===== src/rtl/cfg_port_arbiter.sv =====
// Shares one config-space read port among three requesters using round-robin
// arbitration. A read that gets no completion within TIMEOUT_CYCLES is aborted.
module cfg_port_arbiter #(
    parameter int unsigned TIMEOUT_CYCLES = 256
) (
    input  logic        clk,
    input  logic        rst,
    input  logic [2:0]  i_req,
    input  logic [9:0]  i_addr0,
    input  logic [9:0]  i_addr1,
    input  logic [9:0]  i_addr2,
    output logic [2:0]  o_ack,
    output logic [31:0] o_data,
    output logic        o_timeout,
    output logic [2:0]  o_grant,
    output logic        o_busy,
    output logic [9:0]  o_cfg_dwaddr,
    output logic        o_cfg_rd_en,
    input  logic [31:0] i_cfg_do,
    input  logic        i_cfg_rd_wr_done
);
    // Handshakes: i_req[n] is a level held until o_ack[n] pulses for one cycle
    // (o_data is valid in that cycle); i_cfg_rd_wr_done is a level that must fall
    // before the port is released to the next requester.
    typedef enum logic [1:0] {
        IDLE      = 2'd0,
        ISSUE     = 2'd1,
        WAIT_DONE = 2'd2,
        RELEASE   = 2'd3
    } state_t;

    localparam logic [15:0] COUNT_LAST = 16'(TIMEOUT_CYCLES - 1);

    state_t      state, state_nxt;
    logic [1:0]  last_grant, last_grant_nxt;
    logic [15:0] count, count_nxt;
    logic [2:0]  ack_nxt, grant_nxt;
    logic [31:0] data_nxt;
    logic        timeout_nxt, busy_nxt, rd_en_nxt;
    logic [9:0]  dwaddr_nxt;
    logic [1:0]  cand0, cand1, cand2, pick;
    logic        pick_valid;
    logic        count_done;

    function automatic logic [1:0] rr_next(input logic [1:0] idx);
        return (idx == 2'd2) ? 2'd0 : idx + 2'd1;
    endfunction

    assign count_done = (count == COUNT_LAST);

    // Search order starts just after the previous winner.
    always_comb begin
        cand0      = rr_next(last_grant);
        cand1      = rr_next(cand0);
        cand2      = rr_next(cand1);
        pick       = cand0;
        pick_valid = 1'b1;
        if (i_req[cand0])      pick = cand0;
        else if (i_req[cand1]) pick = cand1;
        else if (i_req[cand2]) pick = cand2;
        else                   pick_valid = 1'b0;
    end

    always_ff @(posedge clk) begin
        if (rst) begin
            state        <= IDLE;
            last_grant   <= 2'd2;
            count        <= 16'd0;
            o_ack        <= 3'b000;
            o_data       <= 32'd0;
            o_timeout    <= 1'b0;
            o_grant      <= 3'b000;
            o_busy       <= 1'b0;
            o_cfg_dwaddr <= 10'd0;
            o_cfg_rd_en  <= 1'b0;
        end else begin
            state        <= state_nxt;
            last_grant   <= last_grant_nxt;
            count        <= count_nxt;
            o_ack        <= ack_nxt;
            o_data       <= data_nxt;
            o_timeout    <= timeout_nxt;
            o_grant      <= grant_nxt;
            o_busy       <= busy_nxt;
            o_cfg_dwaddr <= dwaddr_nxt;
            o_cfg_rd_en  <= rd_en_nxt;
        end
    end

    always_comb begin
        state_nxt = state;
        case (state)
            IDLE:      if (pick_valid) state_nxt = ISSUE;
            ISSUE:     state_nxt = WAIT_DONE;
            WAIT_DONE: if (i_cfg_rd_wr_done || count_done) state_nxt = RELEASE;
            RELEASE:   if (!i_cfg_rd_wr_done) state_nxt = IDLE;
            default:   state_nxt = IDLE;
        endcase
    end

    // Next values of the registered outputs; a completion beats a coincident timeout.
    always_comb begin
        grant_nxt      = o_grant;
        dwaddr_nxt     = o_cfg_dwaddr;
        data_nxt       = o_data;
        last_grant_nxt = last_grant;
        count_nxt      = count;
        ack_nxt        = 3'b000;
        timeout_nxt    = 1'b0;
        rd_en_nxt      = 1'b0;
        busy_nxt       = (state_nxt != IDLE);
        case (state)
            IDLE: begin
                if (pick_valid) begin
                    grant_nxt      = 3'b001 << pick;
                    last_grant_nxt = pick;
                    case (pick)
                        2'd0:    dwaddr_nxt = i_addr0;
                        2'd1:    dwaddr_nxt = i_addr1;
                        default: dwaddr_nxt = i_addr2;
                    endcase
                end
            end
            ISSUE: begin
                count_nxt = 16'd0;
                rd_en_nxt = 1'b1;
            end
            WAIT_DONE: begin
                if (i_cfg_rd_wr_done) begin
                    data_nxt = i_cfg_do;
                    ack_nxt  = o_grant;
                end else if (count_done) begin
                    data_nxt    = 32'hFFFF_FFFF;
                    ack_nxt     = o_grant;
                    timeout_nxt = 1'b1;
                end else begin
                    count_nxt = count + 16'd1;
                    rd_en_nxt = 1'b1;
                end
            end
            RELEASE: begin
                if (!i_cfg_rd_wr_done) grant_nxt = 3'b000;
            end
            default: ;
        endcase
    end

endmodule


===== config.mk =====
export PLATFORM = asap7
export DESIGN_NAME = cfg_port_arbiter
export DESIGN_NICKNAME = d
export VERILOG_FILES = /design/src/rtl/cfg_port_arbiter.sv
export SDC_FILE = /design/constraint.sdc
export NUM_CORES = 1
export LEC_CHECK = 0
export BUFFER_PORTS_ARGS = -buffer_cell BUFx2_ASAP7_75t_R
export CORE_ASPECT_RATIO = 1.1
export CORE_UTILIZATION = 45
export CORNER = BC
export CTS_CLUSTER_SIZE = 24
export DETAILED_ROUTE_END_ITERATION = 10
export PLACE_DENSITY = 0.83
export RECOVER_POWER = 25
export SYNTH_ARGS = -nofsm -noshare
export SYNTH_HDL_FRONTEND = slang
export SYNTH_SLANG_ARGS = --single-unit
export TNS_END_PERCENT = 30

===== constraint.sdc =====
# times in ps, capacitances in fF
create_clock -name clk -period 260 [get_ports clk]
set_clock_uncertainty 15 [all_clocks]
set_input_delay 13 -clock clk [delete_from_list [all_inputs] [get_ports clk]]
set_output_delay 13 -clock clk [all_outputs]
set_load 5 [all_outputs]

After elaboration in Yosys (flattened, before gate mapping)
Index checks and enable logic that the tools add are counted.
{"block": "word_totals", "mem_count": 0, "ff_bits": 71, "romBits": 0, "elab_cells": 78, "mem_bits_rw": 0, "inputBits": 68, "latchBits": 0, "output_inout_bits": 51}
{"block": "op_classes", "add_sub_neg": 4, "n_eq_ne": 12, "magnitude_cmp": 3, "muxes": 34, "shifts": 1, "n_bitwise": 1, "reduce_logical": 13, "multipliers": 0, "div_mod_pow": 0}
{"cell": "32-bit two-way mux", "n": 2}
{"cell": "16-bit two-way mux", "n": 2}
{"cell": "16-bit case mux with 2 select lines", "n": 1}
{"cell": "10-bit case mux with 2 select lines", "n": 1}
{"cell": "2-bit two-way mux", "n": 9}
{"cell": "16-bit by 1-bit adder with 16-bit output (second input constant)", "n": 1}
{"cell": "16-bit by 8-bit == test with 1-bit output (second input constant)", "n": 1}
{"cell": "3-bit two-way mux", "n": 4}
{"cell": "2-bit == test (second input constant)", "n": 5}
{"cell": "2-bit by 3-bit less-than comparator with 1-bit output (second input constant)", "n": 3}
{"cell": "1-bit two-way mux", "n": 9}
{"cell": "2-bit inequality test (second input constant)", "n": 4}
{"cell": "2-bit case mux with 4 select lines", "n": 1}
{"cell": "2-bit nonzero test", "n": 4}
{"cell": "2-bit by 1-bit adder with 2-bit output (second input constant)", "n": 3}
{"cell": "1-bit binary-select mux with 2-bit select", "n": 3}
{"cell": "3-bit case mux with 2 select lines", "n": 1}
{"cell": "3-bit AND reduction", "n": 2}
{"cell": "2-bit by 1-bit == test with 1-bit output (second input constant)", "n": 2}
{"cell": "2-bit logical NOT", "n": 2}
{"cell": "2-bit AND reduction", "n": 2}
{"cell": "3-bit OR reduction", "n": 1}
{"cell": "1-bit by 2-bit << shifter with 3-bit output (first input constant)", "n": 1}
{"cell": "1-bit case mux with 2 select lines", "n": 1}
{"cell": "other kinds (3)", "n": 3}

Logic depth before layout (Yosys ltp)
Gate-level depths: netlist of the first run.
{"block": "logic_depth", "depth_word": 14, "ltp_mapped": 7, "mapped_depth_nobuf": 5}

Worst setup path after synthesis of the first run
Ideal clock, no wire load.
{"block": "synth_timing", "kind": "reg-to-reg", "from": "register count[6]", "to": "register count[14]", "t_arrival_ps": 197.8, "path_slack_ps": 32.2, "synth_period_minus_slack_ps": 227.8, "required_ps": 230.0, "setup_time_ps": 15.0, "n_path_buf": 2, "stages_incl_launch_ff": 8, "path_cell_list": "DFFHQNx1 -> OR5x1 -> OR2x2 -> BUFx6f -> OAI21x1 -> BUFx6f -> OA211x2 -> OA21x2"}
{"block": "synth_via", "elab_chain_cells": 4, "word_cells_on_any_way": 7, "classes_between": "1 x add/sub; 2 x eq/ne; 3 x mux; 1 x reduce/logical"}
{"item": "start, declared", "line": "36", "text": "logic [15:0] count, count_nxt;"}
{"item": "start signal, assigned", "line": "79", "text": "count <= count_nxt;"}
{"item": "16-bit by 1-bit adder with 16-bit output", "line": "137", "text": "count_nxt = count + 16'd1;"}
{"item": "16-bit two-way mux", "line": "132", "text": "end else if (count_done) begin"}
{"item": "16-bit two-way mux", "line": "129", "text": "if (i_cfg_rd_wr_done) begin"}
{"item": "16-bit case mux with 2 select lines", "line": "112", "text": "case (state)"}
Several ways; a longest one is shown, not always the timed one. The select of a mux whose other input is x is not followed.
A chain may end at the register's enable or synchronous reset.

Worst setup path in the final report of the first run
{"block": "layout_timing", "from": "register count[6]", "to": "register o_data[1]"}
{"block": "layout_via", "elab_chain_cells": 3}
{"item": "16-bit by 8-bit == test with 1-bit output", "line": "49", "text": "assign count_done = (count == COUNT_LAST);"}
{"item": "2-bit nonzero test (no line)"}
{"item": "2-bit AND reduction (no line)"}
{"item": "end signal, assigned", "line": "81", "text": "o_data <= data_nxt;"}
{"item": "end, declared", "line": "13", "text": "output logic [31:0] o_data,"}
No other way between the ends.

==> impl_metrics.env, run 1 <==
export IMPL_ir_drop_mv=7.03
export IMPL_p_comb_frac=0.308
export IMPL_path_max_fanout=35
export IMPL_place_ws_ps=25.8
export IMPL_tightest_slew_ps=127
export IMPL_crit_required_ps=286
export IMPL_syn_inst=406
export IMPL_power_frac_seq=0.412
export IMPL_synth_fa_ha_area_frac=0
export IMPL_clk_pin_slew_ps=19
export IMPL_synth_warning_count=1
export IMPL_synth_distinct_cells=33
export IMPL_cp_startpoint="count[6]$_SDFFE_PP0P_"
export IMPL_hpwl_microns=804
export IMPL_clkSinkCount=71
export IMPL_syn_avg_cell_area_sq_um=0.128
export IMPL_switching_share=0.313
export IMPL_final_hold_violation_count=0
export IMPL_num_rows=41
export IMPL_insertion_delay_ps=47
export IMPL_drt_total_wl_mm=1.46
export IMPL_drive_gt1_frac=0.551
export IMPL_synthTopCellsByArea="DFFHQNx1 40%, AOI221x1 13%, INVx1 8.8%, OA21x2 4.9%, OA211x2 2.9%"
export IMPL_grt_pass1_wl_mm=2.16
export IMPL_worstSetupPathType="flop to flop"
export IMPL_antenna_cells=0
export IMPL_drc=0
export IMPL_routabilityCongestion=0.558
export IMPL_nets=769
export IMPL_cts_tree="done"
export IMPL_routedWlPerCell_microns=1.86
export IMPL_drv_slew=0
export IMPL_drt_iter0_markers=129
export IMPL_yosys_area_share_simple=0.161
export IMPL_final_setup_tns_ps=0
export IMPL_ys_seq_area_frac=0.397
export IMPL_cts_htree_levels=3
export IMPL_ios=119
export IMPL_p_per_area_mw_per_mm2=15100
export IMPL_start_kind="flop"
export IMPL_drt_vias_per_instance=6.40
export IMPL_grt_pass1_vias=4648
export IMPL_synth_comb_area_leader="compound AO/OA/AOI/OAI gates"
export IMPL_clk_path_buf_depth=2
export IMPL_core_area_sq_um=113
export IMPL_setup_viol=0
export IMPL_grt_start_max_net_pins=36
export IMPL_ant_nets=0
export IMPL_area_delta_synth_final_pct=47.8
export IMPL_rr_startpoint="count[6]$_SDFFE_PP0P_"
export IMPL_synth_area_sq_um=52.1
export IMPL_critPathCaptureType="flop"
export IMPL_yosys_area_top_type="DFFHQNx1"
export IMPL_period_share=0.959
export IMPL_synthXorXnorAreaFrac=0.00308
export IMPL_pwr_share_clk=0.280
export IMPL_die_w_microns=12.3
export IMPL_rsz0062_at_grt="no"
export IMPL_cts_resized=0
export IMPL_drv_cap=0
export IMPL_min_period_ps=249
export IMPL_first_pass_iters=4
export IMPL_worstHoldStart="i_cfg_do[12]"
export IMPL_arrival_ps=275
export IMPL_grt_overflow_total=0
export IMPL_cts_root_buffer="BUFx4"
export IMPL_outcome="finished clean"
export IMPL_die_y_microns=13.3
export IMPL_power_switching_mw=0.363
export IMPL_ys_ff_latch=71
export IMPL_portBuffers=118
export IMPL_fmaxAchievable_mhz=4010
export IMPL_start_util=0.461
export IMPL_synth_top_cell_area_share=0.397
export IMPL_vias=5046
export IMPL_slew_headroom=0.602
export IMPL_track_usage=0.102
export IMPL_min_path_type="input port to flop"
export IMPL_power_internal_mw=0.798
export IMPL_cts_buffers=9
export IMPL_setup_ws_ps=10.7
export IMPL_synth_compound_area_frac=0.306
export IMPL_die_area_sq_um=163
export IMPL_synth_nets=474
export IMPL_leakage_nw=43.7
metrics by stage:
step           cell area [sq um]  total power [mW]  hold WS (ps)  utilization  instances
4_1_cts                     72.4              1.11         -30.3        0.640        724
6_report                    77.0              1.16          1.59        0.682        788
3_3_place_gp                61.5             0.757          15.5        0.544        585
2_1_floorplan               52.1             0.697          2.89            -        406
5_1_grt                     77.0              1.19         0.767        0.682        788
3_5_place_dp                61.5             0.761          15.7        0.544        585
final timing paths:
check                       endpoint  slack (ps)  depth (start not counted)
min          o_data[12]$_SDFFE_PP0P_           2                          6
max           o_data[1]$_SDFFE_PP0P_          11                          7
max reg2reg   o_data[1]$_SDFFE_PP0P_          11                          7
min reg2reg      o_ack[0]$_SDFF_PP0_          22                          1
kinds of logic after synthesis:
logic type / after synthesis
AND/OR/NAND/NOR: 87
AO/OA/AOI/OAI: 114
XOR/XNOR: 1
buffers and inverters: 133
flip-flops: 71
sequential cells by signal (all words and copies together), names as in the netlist:
register / cells
o_data: 32
o_cfg_dwaddr: 10
o_grant: 3
o_cfg_rd_en: 1
o_ack: 3
o_busy: 1
last_grant: 2
state: 2
o_timeout: 1
count: 16
synth_stat cells (all sizes together):
master	n
AND3	17
OR2	5
AND4	2
AOI21	7
AO32	4
NAND2	11
AOI221	32
AOI211	3
OR4	9
OR3	15
AND2	6
OA222	3
AND5	1
AO21	13
OA21	25
BUF	28
XNOR2	1
OAI21	6
NOR3	4
DFFHQN	71
INV	105
NOR2	14
OA211	13
OR5	2
NAND3	1
AO221	8
cell usage in the layout, fill, tap and decap left out, types with 2 or more instances in the layout:
master and instances:
OA222x2 3, BUFx3 6, AND3x1 17, OR4x1 7
AO221x1 8, NOR3x1 4, NAND2x1 11, OR5x1 2
NOR2x1 13, BUFx2 306, AO21x1 13, OR3x2 4
INVx1 105, INVx3 2, AO32x1 4, AND2x2 6
AOI211x1 3, DFFHQNx1 71, AOI221x1 32, BUFx4f 2
AND4x1 2, OAI21x1 6, OR3x1 10, OA21x2 25
BUFx4 9, OR4x2 2, OR2x2 5, AOI21x1 7
OA211x2 13
power groups by stage:
stage / Clock (mW) / Combinational, mW / Sequential, mW
after floorplan: 0 / 0.208 / 0.489
after CTS: 0.324 / 0.311 / 0.478
after global placement: 0 / 0.265 / 0.492
after global routing: 0.338 / 0.370 / 0.479
final: 0.325 / 0.358 / 0.478
after detailed placement: 0 / 0.268 / 0.493
layer usage:
metal | wire length [microns] | track usage | up-vias
M4 | 119 | 0.0258 | 109
M7 | 0 | 0 | -
M1 | - | - | 1973
M5 | 108 | 0.0616 | 3
M6 | 2 | 0 | 0
M3 | 788 | 0.222 | 371
M2 | 445 | 0.186 | 2590
cell type report:
cell class | count | area [sq um]
multi-input cells | 202 | 24.5
fillers | 461 | 36.0
inverters | 105 | 4.59
flip-flops and latches | 71 | 20.7
clock inverters | 3 | 0.262
repair buffers | 312 | 22.9
clock buffers | 13 | 1.66
well taps | 82 | 2.39
critical path, cell delays in order, from the launching register on:
cell and delay [ps]:
DFFHQNx1 47, OR5x1 44, OR2x2 35, NOR2x1 19
OAI21x1 11, BUFx6f 25, AOI221x1 18, BUFx2 18
repair_timing:
action                    CTS  global route
hold endpoints to repair   53            21
setup buffers               0             0
hold buffers              123            64
No activity file was read; power rests on OpenSTA's default activity.
==> run 2: changes to the inputs <==
--- a/config.mk
+++ b/config.mk
@@ -11,8 +11,7 @@
 export CORNER = BC
 export CTS_CLUSTER_SIZE = 24
 export DETAILED_ROUTE_END_ITERATION = 10
-export PLACE_DENSITY = 0.83
-export RECOVER_POWER = 25
+export PLACE_DENSITY = 0.71
 export SYNTH_ARGS = -nofsm -noshare
 export SYNTH_HDL_FRONTEND = slang
 export SYNTH_SLANG_ARGS = --single-unit
==> constraint.sdc (replaced) <==
# times in ps, capacitances in fF
create_clock -name clk -period 250 [get_ports clk]
set_clock_uncertainty 15 [all_clocks]
set_input_delay 12.5 -clock clk [delete_from_list [all_inputs] [get_ports clk]]
set_output_delay 12.5 -clock clk [all_outputs]
set_load 5 [all_outputs]
==> run 2 against run 1 <==
Maximum frequency is 5.1% higher; sequential cell count stayed put; wire length is 4.6% lower; sequential power is 4% higher; combinational power is 5% higher; largest power group unchanged.
==> impl_metrics.env, run 2 (same netlist as run 1, synthesis figures left out) <==
export IMPL_final_hold_violation_count=0
export IMPL_slew_headroom=0.607
export IMPL_layout_common_cells="313 x BUFx2, 105 x INVx1, 71 x DFFHQNx1"
export IMPL_ir_drop_mv=6.14
export IMPL_use_m3=0.198
export IMPL_largest_register_ffs=32
export IMPL_tightest_slew_ps=126
export IMPL_leakage_nw=45.8
export IMPL_drc=0
export IMPL_drt_vias_per_instance=6.32
export IMPL_cts_buffers=9
export IMPL_die_w_microns=12.3
export IMPL_fillers=514
export IMPL_power_switching_mw=0.372
export IMPL_clk_pin_slew_ps=18
export IMPL_clk_path_buf_depth=2
export IMPL_min_period_ps=237
export IMPL_cts_setup_buffers=0
export IMPL_die_area_sq_um=163
export IMPL_grt_pass1_wl_mm=2.05
export IMPL_grt_use_m2=0.183
export IMPL_slowest_delay_ps=46
export IMPL_core_area_sq_um=113
export IMPL_ant_nets=0
export IMPL_drt_iter0_markers=147
export IMPL_path_max_fanout=35
export IMPL_start_kind="flop"
export IMPL_cts_root_buffer="BUFx4"
export IMPL_worstSetupPathType="flop to flop"
export IMPL_clkSinkCount=71
export IMPL_cts_htree_levels=3
export IMPL_grt_start_max_net_pins=51
export IMPL_power_internal_mw=0.919
export IMPL_hpwl_microns=776
export IMPL_setup_viol=0
export IMPL_vias=5046
export IMPL_top_register="o_data"
export IMPL_layout_commonest_cell="BUFx2"
export IMPL_die_y_microns=13.3
export IMPL_busiest_layer="M3"
export IMPL_outcome="finished clean"
export IMPL_p_comb_frac=0.292
export IMPL_drv_slew=0
export IMPL_drt_total_wl_mm=1.40
export IMPL_drive_gt1_frac=0.558
export IMPL_ios=119
export IMPL_use_m4=0.0371
export IMPL_power_frac_seq=0.385
export IMPL_antenna_cells=0
export IMPL_routabilityCongestion=0.582
export IMPL_num_rows=41
export IMPL_nets=780
export IMPL_routedWlPerCell_microns=1.75
export IMPL_critPathSlowestCell="DFFHQNx1"
export IMPL_portBuffers=118
export IMPL_critPathCaptureType="flop"
export IMPL_drv_cap=0
export IMPL_worstPathCellList="OR5x1, OR2x6, NOR2x1, OAI21x1, BUFx6f, AOI221x1, BUFx2"
export IMPL_fmaxAchievable_mhz=4220
export IMPL_track_usage=0.0975
export IMPL_rsz0062_at_grt="no"
export IMPL_crit_required_ps=275
export IMPL_final_setup_tns_ps=0
export IMPL_insertion_delay_ps=48
export IMPL_cts_tree="done"
export IMPL_arrival_ps=263
export IMPL_p_per_area_mw_per_mm2=16400
export IMPL_min_path_type="input port to flop"
export IMPL_period_share=0.949
export IMPL_start_util=0.461
export IMPL_area_delta_synth_final_pct=51.0
export IMPL_grt_overflow_total=0
export IMPL_switching_share=0.288
export IMPL_first_pass_iters=4
export IMPL_pwr_share_clk=0.323
export IMPL_r2r_cells=7
export IMPL_min_delay_path_depth=5
export IMPL_reg_top3="o_data (32), count (16), o_cfg_dwaddr (10)"
export IMPL_grt_pass1_vias=4647
export IMPL_power_mw=1.29
run 2: final timing paths:
check	from	end	slack, ps
setup / recovery	count[6]$_SDFFE_PP0P_	o_data[3]$_SDFFE_PP0P_	13
hold / removal	i_addr1[7]	o_cfg_dwaddr[7]$_SDFFE_PP0P_	5
setup reg to reg	count[6]$_SDFFE_PP0P_	o_data[3]$_SDFFE_PP0P_	13
hold reg to reg	o_grant[2]$_SDFFE_PP0P_	o_ack[2]$_SDFF_PP0_	24
run 2: layout make-up:
cell class	instances	area (sq um)	share of cell area
clock buffers	14	2.33	0.0296
clock inverters	2	0.146	0.00185
inverters	105	4.59	0.0584
multi-input cells	202	24.6	0.313
flip-flops and latches	71	20.7	0.263
well taps	82	2.39	0.0304
repair buffers	323	23.9	0.304
run 2: timing repair:
| item | 4_1_cts | 5_1_grt |
|---|---|---|
| hold endpoints to repair | 54 | 19 |
| hold buffers | 124 | 70 |
| gates resized for setup | 0 | 1 |
| endpoints found under the setup margin | 0 | 2 |
run 2: power groups by stage:
stage	Combinational (mW)	Clock (mW)	Sequential [mW]
final	0.377	0.417	0.497
after global routing	0.390	0.433	0.498
after CTS	0.328	0.419	0.497
after detailed placement	0.283	0	0.512
after global placement	0.282	0	0.512
after floorplan	0.217	0	0.508
run 2: stage by stage:
step                hold slack (ps)  instance area (sq um)  utilization  instances  setup slack, ps
finish                         4.87                   78.7        0.697        799             12.8
global route                   2.91                   78.7        0.697        799             8.20
CTS                           -35.2                   73.5        0.651        729             12.3
detailed placement             15.2                   62.0        0.549        589             19.5
global placement               14.9                   62.0        0.549        589             23.1
floorplan                      2.39                   52.1            -        406             22.2
run 2: layer usage:
layer,up-vias,part of all wire,routed length [microns]
M1,1995,-,-
M2,2620,0.32,453
M3,313,0.51,718
M4,118,0.087,121
M5,0,0.075,105
M6,0,0,0
M7,-,0,0
run 2: critical path, delay by kind of cell, from the launching register on:
kind	cells	cell delay, ps
compound gates	2	27
simple gates	3	88
flops	1	46
buf+inv	2	45
==> run 3: changes to the inputs <==
--- a/config.mk
+++ b/config.mk
@@ -6,6 +6,7 @@
 export NUM_CORES = 1
 export LEC_CHECK = 0
 export BUFFER_PORTS_ARGS = -buffer_cell BUFx2_ASAP7_75t_R
+export CAP_MARGIN = 20
 export CORE_ASPECT_RATIO = 1.1
 export CORE_UTILIZATION = 45
 export CORNER = BC
==> constraint.sdc (replaced) <==
# times in ps, capacitances in fF
create_clock -name clk -period 300 [get_ports clk]
set_clock_uncertainty 15 [all_clocks]
set_input_delay 15 -clock clk [delete_from_list [all_inputs] [get_ports clk]]
set_output_delay 15 -clock clk [all_outputs]
set_load 5 [all_outputs]
==> run 3 against run 2 <==
Utilization shrank 3.3 points; combinational power down 22%; sequential power decreased by 16%; via count shrank 4.4%; critical path type unchanged.
==> impl_metrics.env, run 3 (same netlist as run 1, synthesis figures left out) <==
export IMPL_setup_ws_ps=35.3
export IMPL_power_switching_mw=0.303
export IMPL_antenna_cells=0
export IMPL_switching_share=0.311
export IMPL_layout_common_cells="284 x BUFx2, 105 x INVx1, 71 x DFFHQNx1"
export IMPL_final_hold_violation_count=0
export IMPL_critPathCaptureType="flop"
export IMPL_min_period_ps=265
export IMPL_cts_root_buffer="BUFx4"
export IMPL_ios=119
export IMPL_slowest_delay_ps=46
export IMPL_tightest_slew_ps=127
export IMPL_drc=0
export IMPL_power_frac_seq=0.427
export IMPL_path_max_fanout=18
export IMPL_rsz0062_at_grt="no"
export IMPL_start_util=0.461
export IMPL_drt_total_wl_mm=1.31
export IMPL_drv_cap=0
export IMPL_crit_required_ps=325
export IMPL_period_share=0.882
export IMPL_critPathSlowestCell="DFFHQNx1"
export IMPL_slew_headroom=0.603
export IMPL_fillers=543
export IMPL_final_cell_area_sq_um=75.0
export IMPL_drt_vias_per_instance=6.32
export IMPL_leakage_nw=42.0
export IMPL_min_path_type="input port to flop"
export IMPL_wl_m3_microns=672
export IMPL_worstPathCellList="OR5x1, OR2x2, NOR2x1, OAI21x1, BUFx6f, AOI221x1, BUFx2"
export IMPL_p_per_area_mw_per_mm2=13000
export IMPL_top_register="o_data"
export IMPL_area_delta_synth_final_pct=44.0
export IMPL_cts_setup_buffers=0
export IMPL_outcome="finished clean"
export IMPL_worstSetupPathType="flop to flop"
export IMPL_p_comb_frac=0.303
export IMPL_wl_m2_microns=432
export IMPL_layout_commonest_cell="BUFx2"
export IMPL_clk_pin_slew_ps=19
export IMPL_largest_register_ffs=32
export IMPL_dp_cells=582
export IMPL_ant_nets=0
export IMPL_cts_buffers=9
export IMPL_nets=744
export IMPL_multi_input_area_sq_um=24.5
export IMPL_drv_slew=0
export IMPL_clkSinkCount=71
export IMPL_reg_top3="o_data (32), count (16), o_cfg_dwaddr (10)"
export IMPL_power_internal_mw=0.670
export IMPL_routabilityCongestion=0.550
export IMPL_num_rows=41
export IMPL_drt_iter0_markers=132
export IMPL_grt_pass1_wl_mm=2.00
export IMPL_first_pass_iters=4
export IMPL_fmaxAchievable_mhz=3780
export IMPL_insertion_delay_ps=47
export IMPL_instances_no_fill=763
export IMPL_portBuffers=118
export IMPL_die_area_sq_um=163
export IMPL_ir_drop_mv=4.82
export IMPL_routedWlPerCell_microns=1.72
export IMPL_die_w_microns=12.3
export IMPL_clk_path_buf_depth=2
export IMPL_seq_area_sq_um=20.7
export IMPL_place_ws_ps=49.1
export IMPL_core_area_sq_um=113
export IMPL_setup_viol=0
export IMPL_grt_overflow_total=0
export IMPL_grt_start_max_net_pins=34
export IMPL_drive_gt1_frac=0.535
export IMPL_grt_pass1_vias=4518
export IMPL_cts_htree_levels=3
export IMPL_arrival_ps=290
export IMPL_track_usage=0.0938
export IMPL_pwr_share_clk=0.269
export IMPL_wl_m4_microns=117
export IMPL_hpwl_microns=776
export IMPL_start_kind="flop"
export IMPL_cts_tree="done"
export IMPL_hold_worst_slack_ps=1.38
export IMPL_final_setup_tns_ps=0
export IMPL_die_y_microns=13.3
export IMPL_vias=4823
export IMPL_post_dp_cell_area_sq_um=61.2
-- run 3: power by group through the flow --
stage	registers [mW]	clock network, mW	logic, mW
finish	0.416	0.262	0.295
global route	0.417	0.276	0.306
global placement	0.428	0	0.228
floorplan	0.424	0	0.181
detailed placement	0.428	0	0.229
CTS	0.415	0.263	0.268
-- run 3: repair_timing --
action,in CTS,in global routing
endpoints found under the hold margin,55,25
hold buffers,122,43
resized for setup,0,0
setup endpoints to repair,0,0
-- run 3: metal layers --
layer / vias to the layer above / GRT usage / share of wire
M3: 298 / 0.192 / 0.51
M2: 2497 / 0.182 / 0.33
M6: 0 / 0 / 0
M7: - / 0 / 0
M1: 1923 / - / -
M4: 103 / 0.0383 / 0.089
M5: 2 / 0.0470 / 0.067
-- run 3: area by class of cell --
class | count | share of cell area
clock inverters | 4 | 0.00428
repair buffers | 287 | 0.280
flip-flops and latches | 71 | 0.276
multi-input cells | 202 | 0.327
inverters | 105 | 0.0612
well taps | 82 | 0.0319
clock buffers | 12 | 0.0194
-- run 3: final timing paths --
kind	from	end	slack, ps	depth (start not counted)
worst min-delay path	i_cfg_do[28]	o_data[28]$_SDFFE_PP0P_	1	6
worst max register to register	count[6]$_SDFFE_PP0P_	o_data[24]$_SDFFE_PP0P_	35	7
worst min register to register	o_grant[2]$_SDFFE_PP0P_	o_ack[2]$_SDFF_PP0_	23	1
worst max-delay path	count[6]$_SDFFE_PP0P_	o_data[24]$_SDFFE_PP0P_	35	7
-- run 3: worst max-delay path: cells and delay by family, from the launching register on --
family          cells  cell delay (ps)
compound gates      2               47
flops               1               46
buf+inv             2               48
simple gates        3               94
-- run 3: metrics by stage --
step	power (mW)	utilization
after floorplan	0.604	-
after global placement	0.656	0.542
after detailed placement	0.657	0.542
after CTS	0.947	0.636
after global routing	0.999	0.664
final	0.972	0.664
